--- src/rtl/inst_fetch_if.sv ---
// Fetch-stage bundle: instruction-memory port, redirect input, decode handshake and fault flag.
interface inst_fetch_if;
  logic [31:0] mem_address;
  logic [15:0] mem_q;
  logic        redirect;
  logic [31:0] redirect_pc;
  logic        inst_valid;
  logic        inst_ready;
  logic [15:0] inst_data;
  logic [31:0] inst_pc;
  logic        fault;

  modport master (
    output mem_address, inst_valid, inst_data, inst_pc, fault,
    input  mem_q, redirect, redirect_pc, inst_ready
  );

  modport slave (
    input  mem_address, inst_valid, inst_data, inst_pc, fault,
    output mem_q, redirect, redirect_pc, inst_ready
  );
endinterface

--- src/rtl/inst_fetch.sv ---
// Instruction fetch stage: owns the word PC, issues to a 1-cycle-latency memory and hands
// {instruction, pc} to decode through an output register backed by a one-entry skid buffer.
module inst_fetch #(
  parameter logic [31:0] RESET_PC  = 32'd0,
  parameter logic [31:0] MEM_DEPTH = 32'd131072
) (
  input logic          clock,
  input logic          reset_n,
  inst_fetch_if.master bus
);
  localparam int unsigned AW = 32;
  localparam int unsigned DW = 16;
  localparam logic [AW-1:0] BLOCK0_LAST = AW'(32'h0000_FFFF);

  typedef enum logic {RUN, XBLK} state_t;

  state_t        state, state_nxt;
  logic [AW-1:0] addr_q, addr_nxt;
  logic          inflight_q, inflight_nxt;
  logic [AW-1:0] inflight_pc_q, inflight_pc_nxt;
  logic          skid_full_q, skid_full_nxt;
  logic [DW-1:0] skid_data_q, skid_data_nxt;
  logic [AW-1:0] skid_pc_q, skid_pc_nxt;
  logic          valid_q, valid_nxt;
  logic [DW-1:0] data_q, data_nxt;
  logic [AW-1:0] pc_q, pc_nxt;
  logic          fault_q, fault_nxt;
  logic          can_load, issue, at_last;

  always_ff @(posedge clock) begin
    if (!reset_n) begin
      state         <= RUN;
      addr_q        <= RESET_PC;
      inflight_q    <= 1'b0;
      inflight_pc_q <= '0;
      skid_full_q   <= 1'b0;
      skid_data_q   <= '0;
      skid_pc_q     <= '0;
      valid_q       <= 1'b0;
      data_q        <= '0;
      pc_q          <= '0;
      fault_q       <= 1'b0;
    end else begin
      state         <= state_nxt;
      addr_q        <= addr_nxt;
      inflight_q    <= inflight_nxt;
      inflight_pc_q <= inflight_pc_nxt;
      skid_full_q   <= skid_full_nxt;
      skid_data_q   <= skid_data_nxt;
      skid_pc_q     <= skid_pc_nxt;
      valid_q       <= valid_nxt;
      data_q        <= data_nxt;
      pc_q          <= pc_nxt;
      fault_q       <= fault_nxt;
    end
  end

  always_comb begin
    state_nxt       = state;
    addr_nxt        = addr_q;
    inflight_nxt    = 1'b0;
    inflight_pc_nxt = inflight_pc_q;
    skid_full_nxt   = skid_full_q;
    skid_data_nxt   = skid_data_q;
    skid_pc_nxt     = skid_pc_q;
    valid_nxt       = valid_q;
    data_nxt        = data_q;
    pc_nxt          = pc_q;
    fault_nxt       = fault_q;

    can_load = !valid_q || bus.inst_ready;
    at_last  = (33'(addr_q) + 33'd1) >= 33'(MEM_DEPTH);
    issue    = (state == RUN) && !fault_q && !bus.redirect && !skid_full_q && can_load;

    if (bus.redirect) begin
      // In-flight data is discarded, so the block mux never sees a mismatched response.
      addr_nxt      = bus.redirect_pc;
      state_nxt     = RUN;
      fault_nxt     = bus.redirect_pc >= MEM_DEPTH;
      valid_nxt     = 1'b0;
      skid_full_nxt = 1'b0;
    end else begin
      if (skid_full_q && can_load) begin
        valid_nxt     = 1'b1;
        data_nxt      = skid_data_q;
        pc_nxt        = skid_pc_q;
        skid_full_nxt = 1'b0;
      end else if (inflight_q && can_load) begin
        valid_nxt = 1'b1;
        data_nxt  = bus.mem_q;
        pc_nxt    = inflight_pc_q;
      end else if (inflight_q) begin
        skid_full_nxt = 1'b1;
        skid_data_nxt = bus.mem_q;
        skid_pc_nxt   = inflight_pc_q;
      end else if (valid_q && bus.inst_ready) begin
        valid_nxt = 1'b0;
      end

      // Address holds through the crossing cycle so the response comes from the old block.
      if (state == XBLK) begin
        addr_nxt  = addr_q + AW'(1);
        state_nxt = RUN;
      end else if (issue) begin
        inflight_nxt    = 1'b1;
        inflight_pc_nxt = addr_q;
        if (at_last) begin
          fault_nxt = 1'b1;
        end else if (addr_q == BLOCK0_LAST) begin
          state_nxt = XBLK;
        end else begin
          addr_nxt = addr_q + AW'(1);
        end
      end
    end
  end

  assign bus.mem_address = addr_q;
  assign bus.inst_valid  = valid_q;
  assign bus.inst_data   = data_q;
  assign bus.inst_pc     = pc_q;
  assign bus.fault       = fault_q;
endmodule
--- src/flat_wrapper.sv ---
// flat-port wrapper written by rule: the top's interface ports become plain ports
module inst_fetch_flat 
#(
  parameter logic [31:0] RESET_PC  = 32'd0,
  parameter logic [31:0] MEM_DEPTH = 32'd131072
)
  (clock, reset_n, bus_mem_address, bus_inst_valid, bus_inst_data, bus_inst_pc, bus_fault, bus_mem_q, bus_redirect, bus_redirect_pc, bus_inst_ready);
  inst_fetch_if bus_i ();
  input logic clock;
  input logic reset_n;
  output wire logic [$bits(bus_i.mem_address)-1:0] bus_mem_address;
  output wire logic [$bits(bus_i.inst_valid)-1:0] bus_inst_valid;
  output wire logic [$bits(bus_i.inst_data)-1:0] bus_inst_data;
  output wire logic [$bits(bus_i.inst_pc)-1:0] bus_inst_pc;
  output wire logic [$bits(bus_i.fault)-1:0] bus_fault;
  input wire logic [$bits(bus_i.mem_q)-1:0] bus_mem_q;
  input wire logic [$bits(bus_i.redirect)-1:0] bus_redirect;
  input wire logic [$bits(bus_i.redirect_pc)-1:0] bus_redirect_pc;
  input wire logic [$bits(bus_i.inst_ready)-1:0] bus_inst_ready;
  assign bus_mem_address = bus_i.mem_address;
  assign bus_inst_valid = bus_i.inst_valid;
  assign bus_inst_data = bus_i.inst_data;
  assign bus_inst_pc = bus_i.inst_pc;
  assign bus_fault = bus_i.fault;
  assign bus_i.mem_q = bus_mem_q;
  assign bus_i.redirect = bus_redirect;
  assign bus_i.redirect_pc = bus_redirect_pc;
  assign bus_i.inst_ready = bus_inst_ready;
  inst_fetch #(.RESET_PC(RESET_PC), .MEM_DEPTH(MEM_DEPTH)) u_core (.clock(clock), .reset_n(reset_n), .bus(bus_i));
endmodule
--- config.mk ---
export PLATFORM = asap7
export DESIGN_NAME = inst_fetch_flat
export DESIGN_NICKNAME = d
export VERILOG_FILES = /design/src/rtl/inst_fetch_if.sv /design/src/rtl/inst_fetch.sv /design/src/flat_wrapper.sv
export SDC_FILE = /design/constraint.sdc
export NUM_CORES = 1
export LEC_CHECK = 0
export BUFFER_PORTS_ARGS = -buffer_cell BUFx2_ASAP7_75t_R
export CAP_MARGIN = 20
export CORE_ASPECT_RATIO = 1.25
export CORE_UTILIZATION = 55
export CORNER = TC
export CTS_BUF_LIST = BUFx8_ASAP7_75t_R
export DETAILED_ROUTE_END_ITERATION = 8
export MAX_ROUTING_LAYER = M5
export PLACE_DENSITY = 0.87
export SLEW_MARGIN = 0
export SYNTH_ARGS = -nofsm -noshare
export SYNTH_HDL_FRONTEND = slang
export SYNTH_SLANG_ARGS = --single-unit
--- constraint.sdc ---
# times in ps, capacitances in fF
create_clock -name clock -period 495 [get_ports clock]
set_clock_uncertainty 5 [all_clocks]
set_input_delay 74.25 -clock clock [delete_from_list [all_inputs] [get_ports clock]]
set_output_delay 74.25 -clock clock [all_outputs]
set_load 2 [all_outputs]
== Word-level counts from Yosys, hierarchy flattened ==
Cells that the tools add are included.

* Add/sub/neg operators: 2
* Order comparisons: 2
* Eq/ne operators: 5
* Mux-type cells: 19
* Bitwise gates (word level): 6
* Reductions and logical operators: 28

{| class="wikitable"
|+ Operator list
! cell !! number
|-
| $mux 32 || 7
|-
| $add 32x1->33 const B || 1
|-
| $ge 33x18->1 const B || 1
|-
| $add 32x1->32 const B || 1
|-
| $eq 32x16->1 const B || 1
|-
| $ge 32x18->1 const B || 1
|-
| $mux 16 || 2
|-
| $mux 1 || 10
|-
| $reduce_and 3->1 || 3
|-
| $logic_and 1x1->1 || 7
|-
| $ne 3x2->1 const B || 2
|-
| $not 1->1 || 6
|-
| $reduce_and 2->1 || 3
|-
| $reduce_bool 2->1 || 3
|-
| $reduce_bool 3->1 || 2
|-
| $reduce_or 3->1 || 2
|-
| $reduce_or 5->1 || 1
|-
| $logic_not 1->1 || 4
|-
| $reduce_and 4->1 || 1
|-
| $ne 3x3->1 const B || 1
|-
| $ne 2x2->1 const B || 1
|-
| $reduce_or 2->1 || 1
|-
| $logic_or 1x1->1 || 1
|}

* Flip-flop bits (word level): 165
* Output and inout port bits: 82

== Longest topological paths before layout ==
Gate-level depths: netlist (run 1).

* Word-level depth: 8
* Depth in mapped cells: 12

== Worst setup path before layout (run 1) ==
OpenSTA, ideal clock, no wires.

* Path kind: reg2reg
* Start: register u_core.addr_q[3], in the netlist u_core.bus.mem_address[3]
* End: register u_core.addr_q[16], in the netlist u_core.bus.mem_address[16]
* Data arrival time: 414.1 ps
* Path slack: 55.8 ps
* Cell stages (with the launch flop): 11
* Path buffers: 3
* Cell sequence: DFFHQNx1 OR5x1 OR3x2 BUFx6f NOR3x1 OA222x2 AND4x2 AO21x2 BUFx6f BUFx3 OA211x2

* Word-level cells in the longest chain between the ends: 6

{| class="wikitable"
|+ Ends and longest elaborated chain
! item !! RTL line !! source
|-
| start: declaration || inst_fetch.sv:18 || <nowiki>logic [AW-1:0] addr_q, addr_nxt;</nowiki>
|-
| start signal: assignment || inst_fetch.sv:45 || <nowiki>addr_q <= addr_nxt;</nowiki>
|-
| parallel branches: the longest is 6 deep, another holds $add 32x1->33 || - ||
|}

Several ways; the timed one is not identified. The select of a mux whose other input is x is not followed.
A chain may end at the register's enable or synchronous reset.

== Worst setup path in the final report (run 1) ==
* Start: register u_core.addr_q[4], in the netlist u_core.bus.mem_address[4]
* End: register u_core.addr_q[27], in the netlist u_core.bus.mem_address[27]

Same word-level chain as after synthesis.

==> results of run 1 <==
cell families (layout without fill, tap and decap cells):
group	count (synthesis)	count (layout)	share of synthesized area, %
buf+inv	218	338	10.1
flops	165	165	40.1
simple gates	271	271	20.9
xor+xnor	5	5	0.668
compound gates	275	276	28.3
cells in the mapped netlist:
cell | count | area (um^2)
AND2x2_ASAP7_75t_R | 19 | 1.66
AND3x1_ASAP7_75t_R | 20 | 1.75
AND4x1_ASAP7_75t_R | 3 | 0.306
AND4x2_ASAP7_75t_R | 2 | 0.233
AND5x1_ASAP7_75t_R | 2 | 0.233
AO21x1_ASAP7_75t_R | 28 | 2.45
AO21x2_ASAP7_75t_R | 1 | 0.102
AO221x1_ASAP7_75t_R | 54 | 7.87
AO22x1_ASAP7_75t_R | 3 | 0.394
AO32x1_ASAP7_75t_R | 6 | 0.700
AOI211x1_ASAP7_75t_R | 5 | 0.875
AOI21x1_ASAP7_75t_R | 53 | 6.18
BUFx2_ASAP7_75t_R | 71 | 5.18
BUFx3_ASAP7_75t_R | 6 | 0.525
BUFx6f_ASAP7_75t_R | 2 | 0.292
DFFHQNx1_ASAP7_75t_R | 165 | 48.1
INVx1_ASAP7_75t_R | 139 | 6.08
NAND2x1_ASAP7_75t_R | 152 | 13.3
NAND3x1_ASAP7_75t_R | 1 | 0.160
NOR2x1_ASAP7_75t_R | 11 | 0.962
NOR3x1_ASAP7_75t_R | 10 | 1.60
OA211x2_ASAP7_75t_R | 100 | 11.7
OA21x2_ASAP7_75t_R | 8 | 0.816
OA221x2_ASAP7_75t_R | 1 | 0.233
OA222x2_ASAP7_75t_R | 2 | 0.350
OA31x2_ASAP7_75t_R | 7 | 1.53
OAI21x1_ASAP7_75t_R | 6 | 0.700
OAI22x1_ASAP7_75t_R | 1 | 0.146
OR2x2_ASAP7_75t_R | 13 | 1.14
OR3x1_ASAP7_75t_R | 15 | 1.31
OR3x2_ASAP7_75t_R | 1 | 0.102
OR4x1_ASAP7_75t_R | 16 | 1.63
OR5x1_ASAP7_75t_R | 6 | 0.700
XNOR2x2_ASAP7_75t_R | 5 | 0.802
sequential cells by signal (all words and copies together), names as in the netlist:
name	flops
u_core.skid_pc_q	32
u_core.bus.fault	1
u_core.bus.mem_address	32
u_core.skid_data_q	16
u_core.inflight_q	1
u_core.inflight_pc_q	32
u_core.state	1
u_core.bus.inst_data	16
u_core.skid_full_q	1
u_core.bus.inst_pc	32
u_core.bus.inst_valid	1
routing by layer:
metal	wire length, um	vias up
M1	-	3445
M2	890	4669
M3	1160	619
M4	278	74
M5	63	0
M6	0	0
M7	0	-
per-stage QoR:
step,cells,utilization (%),power [mW]
floorplan,934,-,0.523
global placement,1142,61.1,0.551
detailed placement,1142,61.1,0.552
CTS,1174,63.3,0.838
global route,1175,63.4,0.855
finish,1175,63.4,0.836
path summary, 6_finish.rpt:
path              cells past startpoint                         end  slack [ps]
setup / recovery                      9  u_core.bus.mem_address[27]          30
setup reg to reg                      9  u_core.bus.mem_address[27]          30
hold reg to reg                       3      u_core.bus.inst_pc[14]          65
hold / removal                        2       u_core.skid_data_q[4]          38
area by class of cell:
| cell class | instances | area [um^2] |
|---|---|---|
| Tap cell | 120 | 3.50 |
| Fill cell | 1076 | 78.1 |
| Multi-Input combinational cell | 552 | 60.0 |
| Inverter | 139 | 6.11 |
| Clock inverter | 13 | 1.41 |
| Timing Repair Buffer | 167 | 12.8 |
| Sequential cell | 165 | 48.1 |
| Clock buffer | 19 | 3.32 |
repair_timing:
action | 4_1_cts | 5_1_grt
setup buffers | 0 | 0
endpoints found under the setup margin | 0 | 2
gates resized for setup | 0 | 1
hold buffers | 0 | 0
power by group through the flow:
| stage | Clock (mW) | Sequential [mW] | Combinational, mW |
|---|---|---|---|
| 2_1_floorplan | 0 | 0.438 | 0.0850 |
| 3_3_place_gp | 0 | 0.437 | 0.114 |
| 3_5_place_dp | 0 | 0.437 | 0.115 |
| 4_1_cts | 0.300 | 0.423 | 0.115 |
| 5_1_grt | 0.311 | 0.423 | 0.121 |
| 6_report | 0.298 | 0.423 | 0.116 |
==> results.toml, run 1 <==
[worst_setup_path]
timing.critical_path.max_delay_family = "simple AND/OR/NAND/NOR gates"
critical_path_cell_with_the_highest_stage_delay = "OR3x4_ASAP7_75t_R"
timing.critical_path.cells = "OR5x1 > OR3x4 > NOR3x1 > OA222x2 > AND4x2 > AO21x2 > BUFx3 > NAND3x1 > OA211x2"
critical-path-max-stage-delay_ps = 75
timing.rr.start = "u_core.bus.mem_address[4]"
critPathLaunchType = "flop"
cp.arrival_ps = 516
path_buf_inv = 1
type_of_element_capturing_the_critical_path = "flop"
worstPathMaxFanout = 18
crit_required_ps = 546
critical_path_class = "flop to flop"
cp-startpoint = "u_core.bus.mem_address[4]"

[clock_network]
cts.reportedPaths.clkPinSlew_ps = 18
tritoncts.num_buffers = 17
master_cell_of_the_clock_root_buffer = "BUFx8_ASAP7_75t_R"
clock_sink_count = 165
ctsLongestPathBuffers = 2
clkLatencyLatePin_ps = 65
tritoncts = "done"
htreeDepth = 4

[placement]
place.detailed.hpwl_um = 1620
placement.cell_area_um2 = 130
globalplace.congestion = 0.597
portBuffers = 133
place_ws_ps = 16.4

[global_routing]
grt_first_pass_wirelength_um = 3830
m3_usage_pct = 20.6
grt.busiest_layer = "M2"
maximum_number_of_pins_on_one_net_before_global_route_repair = 111
globalRoutem4Util_pct = 2.70
grt_pass1_vias = 7916
global_route.overflow_total = 0
groute.usage.overall_pct = 13.4
gr-usage-m2_pct = 24.7

[route]
route.antenna.remaining_nets = 0
vias = 8807
drt-vias-per-instance = 7.50
initial_drt_markers = 333
drt-wirelength-per-cell_um = 2.03
finalWirelength_um = 2390
first_pass_iters = 4
remaining_drc_errors = 0

[finish]
stdcell_area_um2 = 135
final_layout_size_suffix_gt1_share_pct = 34.0
num_antenna_cells = 0
area_growth_syn_to_layout_pct = 12.7
mostFrequentLayoutCell = "DFFHQNx1_ASAP7_75t_R"
layout.cells.most_common_list = "DFFHQNx1_ASAP7_75t_R (165), NAND2x1_ASAP7_75t_R (152), INVx1_ASAP7_75t_R (138), BUFx2_ASAP7_75t_R (133), OA211x2_ASAP7_75t_R (100)"
nets = 1094

[synthesis]
yosys_warnings = 1
synthCells = 934
synth_seq_area_share_pct = 40.1
netlist-cell-type-count = 34
synth_seq_cells = 165
syn_nets = 986
syn-mean-instance-area_um2 = 0.129
synthesis.area_um2 = 120

[power_and_ir_drop]
power_switching_share_pct = 27.1
cellPowerDensity_nw_per_um2 = 6180
comb_power_share_pct = 13.8
power_frac_clock_pct = 35.6
cellLeakagePower_nw = 120
irDropWorstVdd_v = 0.00210
p_int_mw = 0.609
share_seq_of_total_power_pct = 50.6
power.net_switching_mw = 0.226

[sta]
tightestPinTransition_ps = 255
worst_slack_ps = 29.8
setup_total_negative_slack_ps = 0
period_minus_slack_ps = 465
maxClockFrequency_ghz = 2.15
setup_repair_after_global_routing_missed_its_margin = "false"
number_of_pins_with_negative_max_slew_slack_in_the_final_report = 0
timing.hold.ws_ps = 38.1
slew_headroom_pct = 20.3
final_count_of_hold_timing_violations = 0
fin_crit_sh_pct = 94.0
setup_violations = 0

[floorplanning]
initial_standard_cell_utilization_of_the_core_pct = 56.3
floorplan.die.height_um = 18.5
floorplan.core_area_um2 = 213
design.portCount = 134
core.rowCount = 60
die-area_um2 = 282
die_width_um = 15.2

[min_path]
holdCritPathClass = "input port to flop"
hold_start = "bus_mem_q[4]"

[outcome]
run_status = "completed"

[run]
max_cap_viol_count = 0
Note: power is estimated with default switching activity, not from simulation.
==> inputs of run 2 (changes only) <==
CTS_BUF_LIST = default   (was BUFx8_ASAP7_75t_R)
clock period = 480 ps   (was 495 ps; I/O delays follow)
==> run 2 against run 1 <==
Against the previous run: critical path depth did not move; power up 21%; wire length increased by 3.0%; fmax is 3.5% higher; highest routed layer unchanged; largest cell class unchanged; sequential cell count stayed put; non-clock buffer count up 7; cell area grew 2.1%; critical endpoint unchanged; hold slack got worse by 23 ps; critical path type unchanged; first-iteration DRC count rose by 27%; global-route usage rose by 0.33 points; sequential share of layout area shrank 0.72 points; utilization up 1.3 points.
==> results.toml, run 2 (synthesis results as in run 1) <==
[outcome]
run_status = "completed"

[worst_setup_path]
critPathLaunchType = "flop"
worstPathMaxFanout = 17
timing.critical_path.cells = "OR5x1 > OR3x2 > NOR3x1 > OA222x2 > AND4x2 > AO21x2 > BUFx3 > NAND3x1 > OA211x2"
crit_required_ps = 550
type_of_element_capturing_the_critical_path = "flop"
path_buf_inv = 1
critical_path_class = "flop to flop"
cp.arrival_ps = 520
critical-path-max-stage-delay_ps = 70
critical_path_cell_with_the_highest_stage_delay = "OR3x2_ASAP7_75t_R"
timing.critical_path.max_delay_family = "simple AND/OR/NAND/NOR gates"

[sta]
final_count_of_hold_timing_violations = 0
number_of_pins_with_negative_max_slew_slack_in_the_final_report = 0
tightestPinTransition_ps = 287
setup_total_negative_slack_ps = 0
maxClockFrequency_ghz = 2.22
setup_repair_after_global_routing_missed_its_margin = "false"
slew_headroom_pct = 10.4
timing.hold.ws_ps = 15.5
setup_violations = 0
fin_crit_sh_pct = 93.7
period_minus_slack_ps = 450

[finish]
sequential_cell_area_um2 = 48.1
nets = 1101
stdcell_area_um2 = 138
mostFrequentLayoutCell = "DFFHQNx1_ASAP7_75t_R"
fin_util_pct = 64.7
layout.cells.most_common_list = "DFFHQNx1_ASAP7_75t_R (165), NAND2x1_ASAP7_75t_R (152), INVx1_ASAP7_75t_R (138), BUFx2_ASAP7_75t_R (133), OA211x2_ASAP7_75t_R (100)"
area_of_the_multi_input_gates_um2 = 60.0
post_layout_nonfiller_instances = 1182
final_layout_size_suffix_gt1_share_pct = 34.5
fill_cells = 1053
num_antenna_cells = 0
area_growth_syn_to_layout_pct = 15.0

[global_routing]
grt_pass1_vias = 8028
global_route.overflow_total = 0
maximum_number_of_pins_on_one_net_before_global_route_repair = 111
grt_first_pass_wirelength_um = 3890
groute.usage.overall_pct = 13.8

[power_and_ir_drop]
power_switching_share_pct = 23.8
comb_power_share_pct = 12.0
share_seq_of_total_power_pct = 43.0
power.net_switching_mw = 0.241
power_frac_clock_pct = 45.0
p_int_mw = 0.773
irDropWorstVdd_v = 0.00283
cellPowerDensity_nw_per_um2 = 7340
cellLeakagePower_nw = 126

[placement]
globalplace.congestion = 0.616
portBuffers = 133
placement.cell_area_um2 = 131
placedCellCount = 1149
place.detailed.hpwl_um = 1650

[clock_network]
clock_sink_count = 165
ctsLongestPathBuffers = 2
tritoncts.num_buffers = 17
post-cts-setup-buffers = 0
cts.reportedPaths.clkPinSlew_ps = 17
tritoncts = "done"
postCtsHoldBufs = 0
clkLatencyLatePin_ps = 86
htreeDepth = 4
master_cell_of_the_clock_root_buffer = "BUFx4_ASAP7_75t_R"
postCtsResizedCells = 0

[floorplanning]
design.portCount = 134
floorplan.die.height_um = 18.5
core.rowCount = 60
die_width_um = 15.2
floorplan.core_area_um2 = 213
die-area_um2 = 282
initial_standard_cell_utilization_of_the_core_pct = 56.3

[run]
max_cap_viol_count = 0

[route]
drt-vias-per-instance = 7.52
initial_drt_markers = 422
route.antenna.remaining_nets = 0
finalWirelength_um = 2460
remaining_drc_errors = 0
drt-wirelength-per-cell_um = 2.08
first_pass_iters = 6
vias = 8885

[min_path]
holdCritPathClass = "input port to flop"
## run 2: final timing paths
check / start / endpoint / slack [ps] / cells after the start
hold / removal: bus_mem_q[12] / u_core.skid_data_q[12] / 15 / 2
setup / recovery: u_core.bus.mem_address[3] / u_core.bus.mem_address[27] / 30 / 9
setup reg to reg: u_core.bus.mem_address[3] / u_core.bus.mem_address[27] / 30 / 9
hold reg to reg: u_core.bus.inst_data[10] / u_core.bus.inst_data[10] / 65 / 3
## run 2: routing by layer
layer | vias to the layer above | routed length (um) | GRT usage (%)
M7 | - | 0 | -
M6 | 0 | 0 | -
M5 | 0 | 68 | 2.68
M4 | 84 | 291 | 2.81
M3 | 682 | 1200 | 21.0
M2 | 4660 | 896 | 25.1
M1 | 3459 | - | -
## run 2: final cells by class
cell class	count	area share (%)
multi-input combinational	552	43.4
tap	120	2.53
timing repair buffer	174	9.70
clock inverter	7	0.496
clock buffer	25	4.57
inverter	139	4.42
sequential	165	34.8
## run 2: worst reg2reg max path: stages, from the launching register on
cell                  delay (ps)
DFFHQNx1_ASAP7_75t_R          53
OR5x1_ASAP7_75t_R             56
OR3x2_ASAP7_75t_R             70
NOR3x1_ASAP7_75t_R            39
OA222x2_ASAP7_75t_R           41
AND4x2_ASAP7_75t_R            48
AO21x2_ASAP7_75t_R            47
BUFx3_ASAP7_75t_R             35
NAND3x1_ASAP7_75t_R           10
OA211x2_ASAP7_75t_R           35
## run 2: power by group through the flow
stage / clock [mW] / sequential, mW / combinational, mW
detailed placement: 0 / 0.450 / 0.121
global route: 0.471 / 0.436 / 0.128
finish: 0.456 / 0.436 / 0.122
CTS: 0.459 / 0.436 / 0.121
floorplan: 0 / 0.452 / 0.0876
global placement: 0 / 0.449 / 0.120
## run 2: per-stage QoR
stage	power, mW	setup WS (ps)
detailed placement	0.570	22.0
floorplan	0.539	40.8
global route	1.03	21.0
global placement	0.569	27.2
finish	1.01	30.3
CTS	1.02	15.1
==> inputs of run 3 (changes only) <==
ABC_AREA = 1   (was default)
RECOVER_POWER = 50   (was default)
==> run 3 against run 2 <==
Against the previous run: the run now ends with slew limit unresolved; hold slack better by 1.9 ps; count of clock-buffer cells in the layout is 2 higher; die area is 8.3% higher; utilization is 2.1 points lower; fmax is 5.2% higher; via count is 2.1% higher; non-clock buffer count is 23 lower; global-route usage is 0.36 points lower; final cell count is 11% higher; first-iteration DRC count is 50% lower.
==> results.toml, run 3 <==
[outcome]
run_status = "complete, but fails checks"
violations_in_the_final_reports = "slew limit"

[worst_setup_path]
critical_path_class = "flop to flop"
timing.reg2reg.worst_path_depth = 15
type_of_element_capturing_the_critical_path = "flop"
crit_required_ps = 544
regToRegSetupSlack_ps = 53
r2r_end = "u_core.bus.mem_address[9]"
timing.rr.start = "u_core.bus.mem_address[0]"
cp.arrival_ps = 491
worstPathMaxFanout = 11
critPathLaunchType = "flop"

[clock_network]
postCtsResizedCells = 0
tritoncts.num_buffers = 17
clock_sink_count = 165
ctsLongestPathBuffers = 2
clkLatencyLatePin_ps = 88
htreeDepth = 4
post-cts-setup-buffers = 0
master_cell_of_the_clock_root_buffer = "BUFx4_ASAP7_75t_R"
cts.reportedPaths.clkPinSlew_ps = 18
postCtsHoldBufs = 0
tritoncts = "done"

[synthesis]
synthesis.area_um2 = 131
synth_adder_area_share_pct = 0
post_synth_xor_area_fraction_pct = 0.854
synth.largest_area_cell = "DFFHQNx1_ASAP7_75t_R"
synth_comb_area_leader = "compound AO/OA/AOI/OAI gates"
synthMostInstantiatedCell = "DFFHQNx1_ASAP7_75t_R"
synth_seq_area_share_pct = 36.6
yosys_warnings = 1
syn-mean-instance-area_um2 = 0.121
syn_nets = 1135
netlist-cell-type-count = 29
post_synth_most_frequent_cells = "DFFHQNx1_ASAP7_75t_R (165), INVx1_ASAP7_75t_R (164), NAND2x1_ASAP7_75t_R (148)"
synth-compound-area-share_pct = 32.1
synthCells = 1083
synth_simple_gate_area_share_pct = 20.1
synth_async_sr_flop_share_pct = 0
synth_seq_cells = 165
synth_top_cells_by_area = "DFFHQNx1_ASAP7_75t_R (37%), AOI21x1_ASAP7_75t_R (10%), NAND2x1_ASAP7_75t_R (9.8%)"
netlist.area_leader.share_pct = 36.6
synth_flop_cell = "DFFHQNx1_ASAP7_75t_R"

[power_and_ir_drop]
power.total_mw = 1.01
cellPowerDensity_nw_per_um2 = 6860
irDropWorstVdd_v = 0.00272
cellLeakagePower_nw = 127

[sta]
fin_crit_sh_pct = 89.0
final_count_of_hold_timing_violations = 0
slew_headroom_pct = -0.889
setup_violations = 0
maxClockFrequency_ghz = 2.34
period_minus_slack_ps = 427
tightestPinTransition_ps = 323
number_of_pins_with_negative_max_slew_slack_in_the_final_report = 49
setup_repair_after_global_routing_missed_its_margin = "false"
setup_total_negative_slack_ps = 0

[global_routing]
maximum_number_of_pins_on_one_net_before_global_route_repair = 75
grt_first_pass_wirelength_um = 4100
groute.usage.overall_pct = 13.4
global_route.overflow_total = 0
grt_pass1_vias = 8521

[placement]
portBuffers = 133
place.detailed.hpwl_um = 1860
placedCellCount = 1280
globalplace.congestion = 0.587

[run]
max_cap_viol_count = 0

[finish]
final_layout_size_suffix_gt1_share_pct = 24.8
sequential_cell_area_um2 = 48.1
area_growth_syn_to_layout_pct = 11.6
post_layout_nonfiller_instances = 1312
num_antenna_cells = 0
area_of_the_multi_input_gates_um2 = 69.8
mostFrequentLayoutCell = "DFFHQNx1_ASAP7_75t_R"
layout.cells.most_common_list = "DFFHQNx1_ASAP7_75t_R (165), INVx1_ASAP7_75t_R (163), NAND2x1_ASAP7_75t_R (148), BUFx2_ASAP7_75t_R (137), AOI21x1_ASAP7_75t_R (116)"
fill_cells = 1202
nets = 1225

[route]
route.antenna.remaining_nets = 0
vias = 9076
first_pass_iters = 4
drt-vias-per-instance = 6.92
initial_drt_markers = 209
drt-wirelength-per-cell_um = 1.94
finalWirelength_um = 2550
remaining_drc_errors = 0

[min_path]
whs_endpoint = "u_core.bus.mem_address[17]"
hold_start = "bus_redirect_pc[17]"
holdPathStages = 4
holdCritPathClass = "input port to flop"

[floorplanning]
design.portCount = 134
die_width_um = 15.8
floorplan.die.height_um = 19.3
die-area_um2 = 305
core.rowCount = 63
initial_standard_cell_utilization_of_the_core_pct = 56.1
floorplan.core_area_um2 = 234
[run 3: cell types whose count changed in the layout (fill, tap and decap cells not counted), sizes merged, moves of 8 or more]
cell   before  now
AO21       30  104
NOR2       11   82
AOI21      53  116
AO221      54    0
AO22        3   55
OA211     100   49
OAI21       6   41
INV       146  173
BUF       199  178
AND3       20    4
OR3        16    1
OR4        16    2
NAND2     152  160
[run 3: cells by family after synthesis]
| group | count (synthesis) |
|---|---|
| compound gates | 379 |
| simple gates | 284 |
| buf+inv | 248 |
| flops | 165 |
| xor+xnor | 7 |
[run 3: how the worst max path moves through the flow]
stage / startpoint / end / slack (ps) / cells after the start
2_1_floorplan: u_core.bus.mem_address[0] / u_core.bus.mem_address[12] / 78 / 15
3_3_place_gp: u_core.bus.mem_address[0] / u_core.bus.mem_address[3] / 63 / 15
3_5_place_dp: u_core.bus.mem_address[0] / u_core.bus.mem_address[3] / 57 / 15
4_1_cts: u_core.bus.mem_address[0] / u_core.bus.mem_address[9] / 55 / 15
5_1_grt: u_core.bus.mem_address[0] / u_core.bus.mem_address[14] / 37 / 15
6_report: u_core.bus.mem_address[0] / u_core.bus.mem_address[9] / 53 / 15
[run 3: final cells by class]
class / count / area share [%]
inverter: 168 / 5.07
tap: 126 / 2.50
clock inverter: 5 / 0.318
clock buffer: 27 / 3.95
timing repair buffer: 151 / 7.81
multi-input combinational: 670 / 47.6
sequential: 165 / 32.8
[run 3: power breakdown]
part | switching (mW) | total [mW] | internal, mW
clock | 0.158 | 0.416 | 0.258
sequential | 0.0202 | 0.452 | 0.432
combinational | 0.0805 | 0.139 | 0.0580
[run 3: metrics by stage]
step	setup slack (ps)	utilization, %	cell area (um^2)	hold WS (ps)
2_1_floorplan	77.7	-	131	50.6
3_3_place_gp	62.5	60.0	141	52.1
3_5_place_dp	56.7	60.0	141	53.0
4_1_cts	55.2	62.7	147	14.1
5_1_grt	37.0	62.7	147	13.1
6_report	52.6	62.7	147	17.3
[run 3: critical path, cell delays in order, from the launching register on]
cell	delay, ps
DFFHQNx1_ASAP7_75t_R	72
NOR2x2_ASAP7_75t_R	27
NAND2x2_ASAP7_75t_R	33
NOR2x1_ASAP7_75t_R	32
NAND2x2_ASAP7_75t_R	25
NOR2x1_ASAP7_75t_R	26
INVx2_ASAP7_75t_R	13
NAND2x1_ASAP7_75t_R	17
NAND2x1_ASAP7_75t_R	19
NOR2x1_ASAP7_75t_R	14
NAND2x1_ASAP7_75t_R	13
NOR2x1_ASAP7_75t_R	17
AOI21x1_ASAP7_75t_R	20
BUFx3_ASAP7_75t_R	40
NAND2x1_ASAP7_75t_R	16
AOI21x1_ASAP7_75t_R	14
[run 3: per-layer routing]
layer	track usage, %	vias up	wire (um)
M1	-	3713	-
M7	-	-	0
M5	2.93	0	88
M3	21.4	444	1290
M2	22.7	4820	945
M6	-	0	0
M4	2.94	99	225
